**src/rtl/logic_pipe.sv**
```systemverilog
// Registered bitwise logic unit: eight selectable two-operand operations with a
// valid/ready output stage and a multi-beat accumulate (reduction) mode.
module logic_pipe #(
    parameter int WIDTH = 32,
    parameter int CNTW  = 8
) (
    input  logic             Clk,
    input  logic             Rst,
    input  logic             InValid,
    output logic             InReady,
    input  logic [WIDTH-1:0] A,
    input  logic [WIDTH-1:0] B,
    input  logic [2:0]       Op,
    input  logic             Accum,
    input  logic             Last,
    output logic             OutValid,
    input  logic             OutReady,
    output logic [WIDTH-1:0] Result,
    output logic             Zero,
    output logic [CNTW-1:0]  Count
);

    typedef enum logic {IDLE, ACCUM} state_t;

    state_t           state_q, state_d;
    logic [WIDTH-1:0] acc_p0, acc_d;
    logic [CNTW-1:0]  cnt_p0, cnt_d;

    logic             vld_p1;
    logic [WIDTH-1:0] res_p1;
    logic             zero_p1;
    logic [CNTW-1:0]  cnt_p1;

    logic             accept;
    logic             emit;
    logic [WIDTH-1:0] res_d;
    logic [CNTW-1:0]  cnto_d;
    logic [WIDTH-1:0] fold;
    logic [CNTW-1:0]  cnt_inc;

    function automatic logic [WIDTH-1:0] logic_op(input logic [2:0] op,
                                                  input logic [WIDTH-1:0] x,
                                                  input logic [WIDTH-1:0] y);
        logic [WIDTH-1:0] r;
        case (op)
            3'd0:    r = x & y;
            3'd1:    r = x | y;
            3'd2:    r = x ^ y;
            3'd3:    r = ~(x | y);
            3'd4:    r = x & ~y;
            3'd5:    r = ~(x & y);
            3'd6:    r = ~(x ^ y);
            default: r = x;
        endcase
        return r;
    endfunction

    // Beat counter sticks at all-ones instead of wrapping on very long bursts.
    function automatic logic [CNTW-1:0] sat_inc(input logic [CNTW-1:0] c);
        return (&c) ? c : c + CNTW'(1);
    endfunction

    // Non-emitting beats also need a free output slot, keeping acceptance uniform.
    assign InReady = ~vld_p1 | OutReady;
    assign accept  = InValid & InReady;
    assign fold    = logic_op(Op, acc_p0, A);
    assign cnt_inc = sat_inc(cnt_p0);

    always_comb begin
        state_d = state_q;
        acc_d   = acc_p0;
        cnt_d   = cnt_p0;
        emit    = 1'b0;
        res_d   = res_p1;
        cnto_d  = cnt_p1;
        if (accept) begin
            case (state_q)
                IDLE: begin
                    if (!Accum) begin
                        emit   = 1'b1;
                        res_d  = logic_op(Op, A, B);
                        cnto_d = CNTW'(1);
                    end else if (Last) begin
                        emit   = 1'b1;
                        res_d  = A;
                        cnto_d = CNTW'(1);
                    end else begin
                        acc_d   = A;
                        cnt_d   = CNTW'(1);
                        state_d = ACCUM;
                    end
                end
                default: begin
                    if (Last) begin
                        emit    = 1'b1;
                        res_d   = fold;
                        cnto_d  = cnt_inc;
                        state_d = IDLE;
                    end else begin
                        acc_d = fold;
                        cnt_d = cnt_inc;
                    end
                end
            endcase
        end
    end

    // Stage p0: accumulator and burst state
    always_ff @(posedge Clk) begin
        if (Rst) begin
            state_q <= IDLE;
            acc_p0  <= '0;
            cnt_p0  <= '0;
        end else begin
            state_q <= state_d;
            acc_p0  <= acc_d;
            cnt_p0  <= cnt_d;
        end
    end

    // Stage p1: output register, held while the consumer stalls
    always_ff @(posedge Clk) begin
        if (Rst) begin
            vld_p1  <= 1'b0;
            res_p1  <= '0;
            zero_p1 <= 1'b1;
            cnt_p1  <= '0;
        end else if (emit) begin
            vld_p1  <= 1'b1;
            res_p1  <= res_d;
            zero_p1 <= (res_d == '0);
            cnt_p1  <= cnto_d;
        end else if (OutReady) begin
            vld_p1  <= 1'b0;
        end
    end

    assign OutValid = vld_p1;
    assign Result   = res_p1;
    assign Zero     = zero_p1;
    assign Count    = cnt_p1;

endmodule

```
**config.mk**
```make
export PLATFORM = asap7
export DESIGN_NAME = logic_pipe
export DESIGN_NICKNAME = d
export VERILOG_FILES = /design/src/rtl/logic_pipe.sv
export SDC_FILE = /design/constraint.sdc
export NUM_CORES = 1
export LEC_CHECK = 0
export BUFFER_PORTS_ARGS = -buffer_cell BUFx2_ASAP7_75t_R
export CORE_MARGIN = 1.5
export CORE_UTILIZATION = 45
export CORNER = TC
export DETAILED_ROUTE_END_ITERATION = 10
export PLACE_DENSITY = 0.63
export SETUP_SLACK_MARGIN = 50.0
export SYNTH_ARGS = -nofsm -noshare
export SYNTH_HDL_FRONTEND = slang
export SYNTH_SLANG_ARGS = --single-unit
```
**constraint.sdc**
```tcl
# times in ps, capacitances in fF
create_clock -name Clk -period 540 [get_ports Clk]
set_input_delay 0 -clock Clk [delete_from_list [all_inputs] [get_ports Clk]]
set_output_delay 0 -clock Clk [all_outputs]
set_load 1 [all_outputs]
```
==> results.md, run 1 <==
* Io pins at 116
* Maxcap violations at 0
* Starting Density at 0.459
* Std-Cell Rows at 66
* Initial DRC Count at roughly 540
* Pin count of the biggest net entering global routing at 65
* Core area at between 300 and 400 um2
* Achievable Freq at 2.41 GHz
* GR Util All Layers at 0.115
* Ys Warns at 1
* 1st-pass router iterations at 4
* TritonCTS Buffers at 9
* Yosys top cell by area: DFFHQNx1
* Root Driver: BUFx4
* Adder and majority gate portion of the synthesized area at 0.0451
* Synth Instances at roughly 1400
* Arr. time, crit path at 470 ps
* Switching Share at 0.365
* Proportion of layout cells with a drive suffix above 1 at 0.366
* Req. time, crit path at 596 ps
* Crit path time final at roughly 410 ps
* Most common library cells after synthesis: INVx1 (163), AO21x1 (154), BUFx2 (134)
* CTS Sinks at a little over 80
* CP Launch Type: register
* Rel. slew slack at 0.246
* Die Y-Extent at 21.2 um
* Port Buf Inserts at about 120
* Count leader, synth: INVx1
* Clock-pin slew on the worst setup and hold paths at about 33 ps
* Top_reg_cell synth: DFFHQNx1
* CTS resizes at 0
* Flop pwr share at 0.314
* RSZ-0062 raised after global routing: no
* Distinct cells, synth at between 40 and 50
* TritonCTS clock tree: done
* Post-Syn Area per Cell at approximately 0.11 um2
* GRT overflow at 0
* ANT cells at 0
* Worst Tran Pin Value at roughly 240 ps
* Final period utilization at 0.768
* Worst hold path type: input port to register
* Largest family of logic cells by synthesized area: compound AO/OA/AOI/OAI gates
* Pwr Density at approximately 4100 nW/um2
* Fin. max-slew vios at 0
* Final wirelength at 4480 um
* Yosys top cell area share at 0.163
* GR Layer Usage M2 at 0.286
* Clock Path Buffers at 2
* Drt wl/cell at ~2.9 um
* # setup viols final at 0
* Clk Latency, worst-skew pair at approximately 69 ps
* M4 Resource Use GR at 0.0287
* Non-Filler Instances at around 1600
* Clock share of power at 0.261
* Total die area at 448 um2
* Endpoint class of the critical path: register
* M3 Resource Use GR at 0.220
* Internal at just over 0.4 mW
* Final Net Count at 1493
* Fin. Hold Viols at 0
* Post-Place Cells at 1507
* Compound-Gate Fraction of Synth Area at 0.402
* Hpwl dp at roughly 3000 um
* RD Place Congestion at 0.600
* TNS Setup at 0 ps
* DR DRC count at 0
* Via density at between 8 and 9
* Net Count, Synth at 1452
* Syn Std Cell Area at between 100 and 150 um2
* Register area share after synthesis at 0.163
* Top post-synthesis cells by area: DFFHQNx1 (16%), AO21x1 (9.1%), BUFx2 (6.6%)
* R2R depth at 8
* Leakage at ~130 nW
* Area grow syn2layout at 6.34%
* H-tree depth at 3
* Hold Path Depth at 5
* XOR/XNOR Fraction of Synth Area at 0.00432
* Die span in x at 21.2 um
* Peak VDD IR at ~2.1 mV
* Routed via count at 14000
* Vias in the first global route at 11800
* Clock Skews at about 6.5 ps
* Switching pwr at 0.236 mW
* Ys async rst share at 0
* First-pass GRT wire length at around 6700 um
* Worst Path Max Fanout at 15
* Most Crowded Layer GR: M2
* Critical path type: register to register
* #FFs+latches synth at between 80 and 90
* Simple-gate portion of the synthesized area at 0.256
* Final ANT Viol Nets at 0
* Comb power frac at 0.424
* Outcome: finished clean
repair_timing:
action / in CTS / in global routing
hold buffers: 34 / 0
endpoints found under the hold margin: 32 / 0
setup buffers: 0 / 0
metal layers:
metal | wire (um) | vias up
M1 | - | 5116
M2 | 1700 | 7606
M3 | 2080 | 1150
M4 | 579 | 107
M5 | 115 | 5
M6 | 6 | 2
M7 | 0 | -
layout by cell type (no fill, tap or decap), types with 51 or more instances in the layout:
| cell type | instances |
|---|---|
| AND2x2 | 64 |
| AND3x1 | 84 |
| AO21x1 | 154 |
| BUFx2 | 147 |
| DFFHQNx1 | 82 |
| INVx1 | 162 |
| MAJx2 | 51 |
| NAND2x1 | 85 |
| OA211x2 | 74 |
| OA21x2 | 66 |
| OR3x1 | 57 |
sequential cells by signal, summed over array words and instances (netlist names):
| signal | flops |
|---|---|
| Result | 32 |
| Zero | 1 |
| Count | 8 |
| state_q | 1 |
| acc_p0 | 32 |
| OutValid | 1 |
| cnt_p0 | 8 |
worst max-delay path, cell delays in order, from the launching register on:
cell and delay, ps:
DFFHQNx2 96, AND2x2 61, OA21x2 31, OA211x2 36
AO221x1 41, AND2x2 27, OR4x1 39, OR5x1 49
OAI21x1 15
per-stage QoR:
step           cell area, um2  utilization  hold slack, ps  setup slack, ps  total power [mW]
6_report                  158        0.488            2.05              125             0.647
5_1_grt                   158        0.488            1.48              119             0.663
4_1_cts                   158        0.488            1.10              129             0.643
3_5_place_dp              152        0.471            41.2              116             0.477
3_3_place_gp              152        0.471            40.9              117             0.476
2_1_floorplan             148            -            24.9              185             0.435
path summary, 6_finish.rpt:
check	start	endpoint	slack, ps
worst max-delay path	state_q	Zero	125
worst min-delay path	A[25]	acc_p0[25]	2
worst min register to register	Count[1]	Count[1]	51
worst max register to register	state_q	Zero	125
power by group through the flow:
stage	clock [mW]	sequential [mW]	combinational, mW
6_report	0.169	0.203	0.274
5_1_grt	0.175	0.204	0.284
4_1_cts	0.169	0.203	0.271
3_5_place_dp	0	0.211	0.266
3_3_place_gp	0	0.211	0.265
2_1_floorplan	0	0.209	0.226
area by class of cell:
class	instances	area (um2)
Clock buffer	13	2.30
Timing Repair Buffer	183	14.3
Inverter	165	7.28
Fill cell	1822	166
Multi-Input combinational cell	978	105
Sequential cell	83	24.2
Tap cell	132	3.85
Clock inverter	3	0.744
kinds of logic (layout without fill, tap and decap cells):
logic type / Yosys count / count (layout)
flops: 83 / 83
fa+ha+maj: 51 / 51
xor+xnor: 4 / 4
simple gates: 415 / 415
buf+inv: 318 / 364
compound gates: 508 / 508
(Power assumes the default switching activity.)
==> run 2, diff against run 1 <==
--- a/config.mk
+++ b/config.mk
@@ -5,12 +5,13 @@
 export SDC_FILE = /design/constraint.sdc
 export NUM_CORES = 1
 export LEC_CHECK = 0
+export ABC_AREA = 1
 export BUFFER_PORTS_ARGS = -buffer_cell BUFx2_ASAP7_75t_R
 export CORE_MARGIN = 1.5
 export CORE_UTILIZATION = 45
 export CORNER = TC
 export DETAILED_ROUTE_END_ITERATION = 10
-export PLACE_DENSITY = 0.63
+export PLACE_DENSITY = 0.65
 export SETUP_SLACK_MARGIN = 50.0
 export SYNTH_ARGS = -nofsm -noshare
 export SYNTH_HDL_FRONTEND = slang
==> constraint.sdc (replaced) <==
# times in ps, capacitances in fF
create_clock -name Clk -period 375 [get_ports Clk]
set_input_delay 0 -clock Clk [delete_from_list [all_inputs] [get_ports Clk]]
set_output_delay 0 -clock Clk [all_outputs]
set_load 1 [all_outputs]
==> results.md, run 2 <==
* Critical path type: register to register (unchanged)
* Routed via count at 14500 (was 14000)
* Crit path time final at 317 ps (was 415 ps)
* TritonCTS Buffers at 9 (unchanged)
* DR DRC count at 0 (unchanged)
* # setup viols final at 0 (unchanged)
* Ys async rst share at 0 (unchanged)
* Core area at 363 um2 (was 323 um2)
* Top_reg_cell synth: DFFHQNx1 (unchanged)
* Synth Instances at 1577 (was 1379)
* H-tree depth at 3 (unchanged)
* Clock Skews at 5.26 ps (was 6.50 ps)
* Top post-synthesis cells by area: DFFHQNx1 (14%), NAND2x1 (12%), NOR2x1 (11%) (was DFFHQNx1 (16%), AO21x1 (9.1%), BUFx2 (6.6%))
* GR Util All Layers at 0.114 (was 0.115)
* Clk Latency, worst-skew pair at 70 ps (was 69 ps)
* Endpoint class of the critical path: register (unchanged)
* Yosys top cell by area: DFFHQNx1 (unchanged)
* Most common cell after layout, fill and taps aside: NAND2x1 (was INVx1)
* 1st-pass router iterations at 4 (unchanged)
* GRT overflow at 0 (unchanged)
* WP buf/inv at 2 (was 0)
* RD Place Congestion at 0.607 (was 0.600)
* Pin count of the biggest net entering global routing at 57 (was 65)
* TritonCTS clock tree: done (unchanged)
* M3 Routed Length at 2450 um (was 2080 um)
* Final worst hold slack at 1.71 ps (was 2.05 ps)
* CP Launch Type: register (unchanged)
* Fin. max-slew vios at 0 (unchanged)
* Worst hold path type: input port to register (unchanged)
* Io pins at 116 (unchanged)
* Vias in the first global route at 13100 (was 11800)
* M2 wire length at 1650 um (was 1700 um)
* Die Y-Extent at 22.3 um (was 21.2 um)
* TNS Setup at 0 ps (unchanged)
* Clock-pin slew on the worst setup and hold paths at 32 ps (was 33 ps)
* Outcome: finished clean (unchanged)
* Fin. Hold Viols at 0 (unchanged)
* First-pass GRT wire length at 7210 um (was 6650 um)
* Clock Path Buffers at 2 (unchanged)
* ANT cells at 0 (unchanged)
* Leakage at 160 nW (was 130 nW)
* Worst Tran Pin Value at 150 ps (was 241 ps)
* Most common library cells after synthesis: NAND2x1 (236), NOR2x1 (203), INVx1 (165) (was INVx1 (163), AO21x1 (154), BUFx2 (134))
* Final period utilization at 0.846 (was 0.768)
* Distinct cells, synth at 38 (was 44)
* Fillers at 2054 (was 1822)
* Area grow syn2layout at 9.09% (was 6.34%)
* Starting Density at 0.460 (was 0.459)
* Final Net Count at 1767 (was 1493)
* Port Buf Inserts at 115 (unchanged)
* RSZ-0062 raised after global routing: no (unchanged)
* Commonest non-fill, non-tap cells in the layout: NAND2x1 (236), NOR2x1 (203), BUFx2 (163), INVx1 (162), AO21x1 (136) (was INVx1 (162), AO21x1 (154), BUFx2 (147), NAND2x1 (85), AND3x1 (84))
* Final ANT Viol Nets at 0 (unchanged)
* Worst path slowest cell: DFFHQNx2 (unchanged)
* Hpwl dp at 3350 um (was 3060 um)
* Worst Path Max Fanout at 39 (was 15)
* M4 WL at 522 um (was 579 um)
* #FFs+latches synth at 83 (unchanged)
* Die span in x at 22.3 um (was 21.2 um)
* Maxcap violations at 0 (unchanged)
* CTS Sinks at 83 (unchanged)
* Syn Std Cell Area at 167 um2 (was 148 um2)
* Register area share after synthesis at 0.145 (was 0.163)
* Req. time, crit path at 433 ps (was 596 ps)
* Drt wl/cell at 2.60 um (was 2.88 um)
* Post-Syn Area per Cell at 0.106 um2 (was 0.108 um2)
* Cell Chain, Critical Path: AO21x1, BUFx3, NOR2x1, BUFx3, OA21x2, OA21x2 (was AND2x2, OA21x2, OA211x2, AO221x1, AND2x2, OR4x1, OR5x1, OAI21x1)
* Std-Cell Rows at 70 (was 66)
* Ys Warns at 1 (unchanged)
* Total die area at 496 um2 (was 448 um2)
* Achievable Freq at 3.15 GHz (was 2.41 GHz)
* Pwr Density at 5290 nW/um2 (was 4100 nW/um2)
* Arr. time, crit path at 375 ps (was 470 ps)
* Net Count, Synth at 1650 (was 1452)
* Initial DRC Count at 152 (was 537)
* Yosys top cell area share at 0.145 (was 0.163)
* Proportion of layout cells with a drive suffix above 1 at 0.294 (was 0.366)
* Peak VDD IR at 2.83 mV (was 2.13 mV)
* Final wirelength at 4780 um (was 4480 um)
* Max incr delay on CP at 83 ps (was 96 ps)
* Rel. slew slack at 0.530 (was 0.246)
* Root Driver: BUFx4 (unchanged)
* Family with the most delay on the worst path: compound AO/OA/AOI/OAI gates (was simple AND/OR/NAND/NOR gates)
* Via density at 7.87 (was 8.98)
* Count leader, synth: NAND2x1 (was INVx1)
* Post-layout util at 0.502 (was 0.488)
-- run 2: metrics by stage --
stage / instance area, um2 / total power [mW] / cells / worst slack (ps)
after floorplan: 167 / 0.654 / 1577 / 64.3
after global placement: 176 / 0.723 / 1772 / 16.9
after detailed placement: 176 / 0.726 / 1772 / 15.1
after CTS: 182 / 0.960 / 1832 / 60.9
after global routing: 182 / 0.991 / 1839 / 49.8
final: 182 / 0.964 / 1839 / 57.6
-- run 2: what timing repair did --
| action | 4_1_cts | 5_1_grt |
|---|---|---|
| gates resized for setup | 2 | 3 |
| setup buffers | 0 | 3 |
| endpoints found under the hold margin | 37 | 4 |
| endpoints found under the setup margin | 10 | 1 |
| hold buffers | 44 | 4 |
-- run 2: logic make-up (layout without fill, tap and decap cells) --
group,count (synthesis),after routing,synth area share
simple gates,618,618,0.348
compound gates,573,573,0.386
buf+inv,285,407,0.104
flops,83,83,0.145
xor+xnor,18,18,0.0173
-- run 2: report_power, final --
group	internal (mW)	switching [mW]	total, mW
combinational	0.169	0.262	0.431
sequential	0.283	0.0127	0.296
clock	0.124	0.112	0.237
-- run 2: layout make-up --
class,count,area (um2),share of cell area
timing repair buffer,216,17.9,0.0979
sequential,83,24.2,0.133
clock buffer,13,2.20,0.0121
clock inverter,3,0.350,0.00192
multi-input combinational,1209,126,0.689
inverter,175,7.98,0.0437
tap,140,4.08,0.0224
-- run 2: worst paths after layout --
check               endpoint  cells after the start  slack, ps  startpoint
hold reg to reg     Count[0]                      1         54    Count[0]
hold / removal    acc_p0[20]                      4          2       A[20]
setup / recovery  acc_p0[25]                      6         58     state_q
setup reg to reg  acc_p0[25]                      6         58     state_q
-- run 2: worst min-delay path, stage by stage --
cell and delay (ps):
BUFx2 15, BUFx2 27, AO21x1 23, OA21x2 22
-- run 2: per-layer routing --
metal  vias to the layer above  global-route usage  part of all wire
M2                        7877               0.252              0.35
M3                        1025               0.248              0.51
M7                           -                   0                 0
M1                        5454                   -                 -
M6                           0                   0                 0
M5                           0              0.0274             0.032
M4                         124              0.0187              0.11
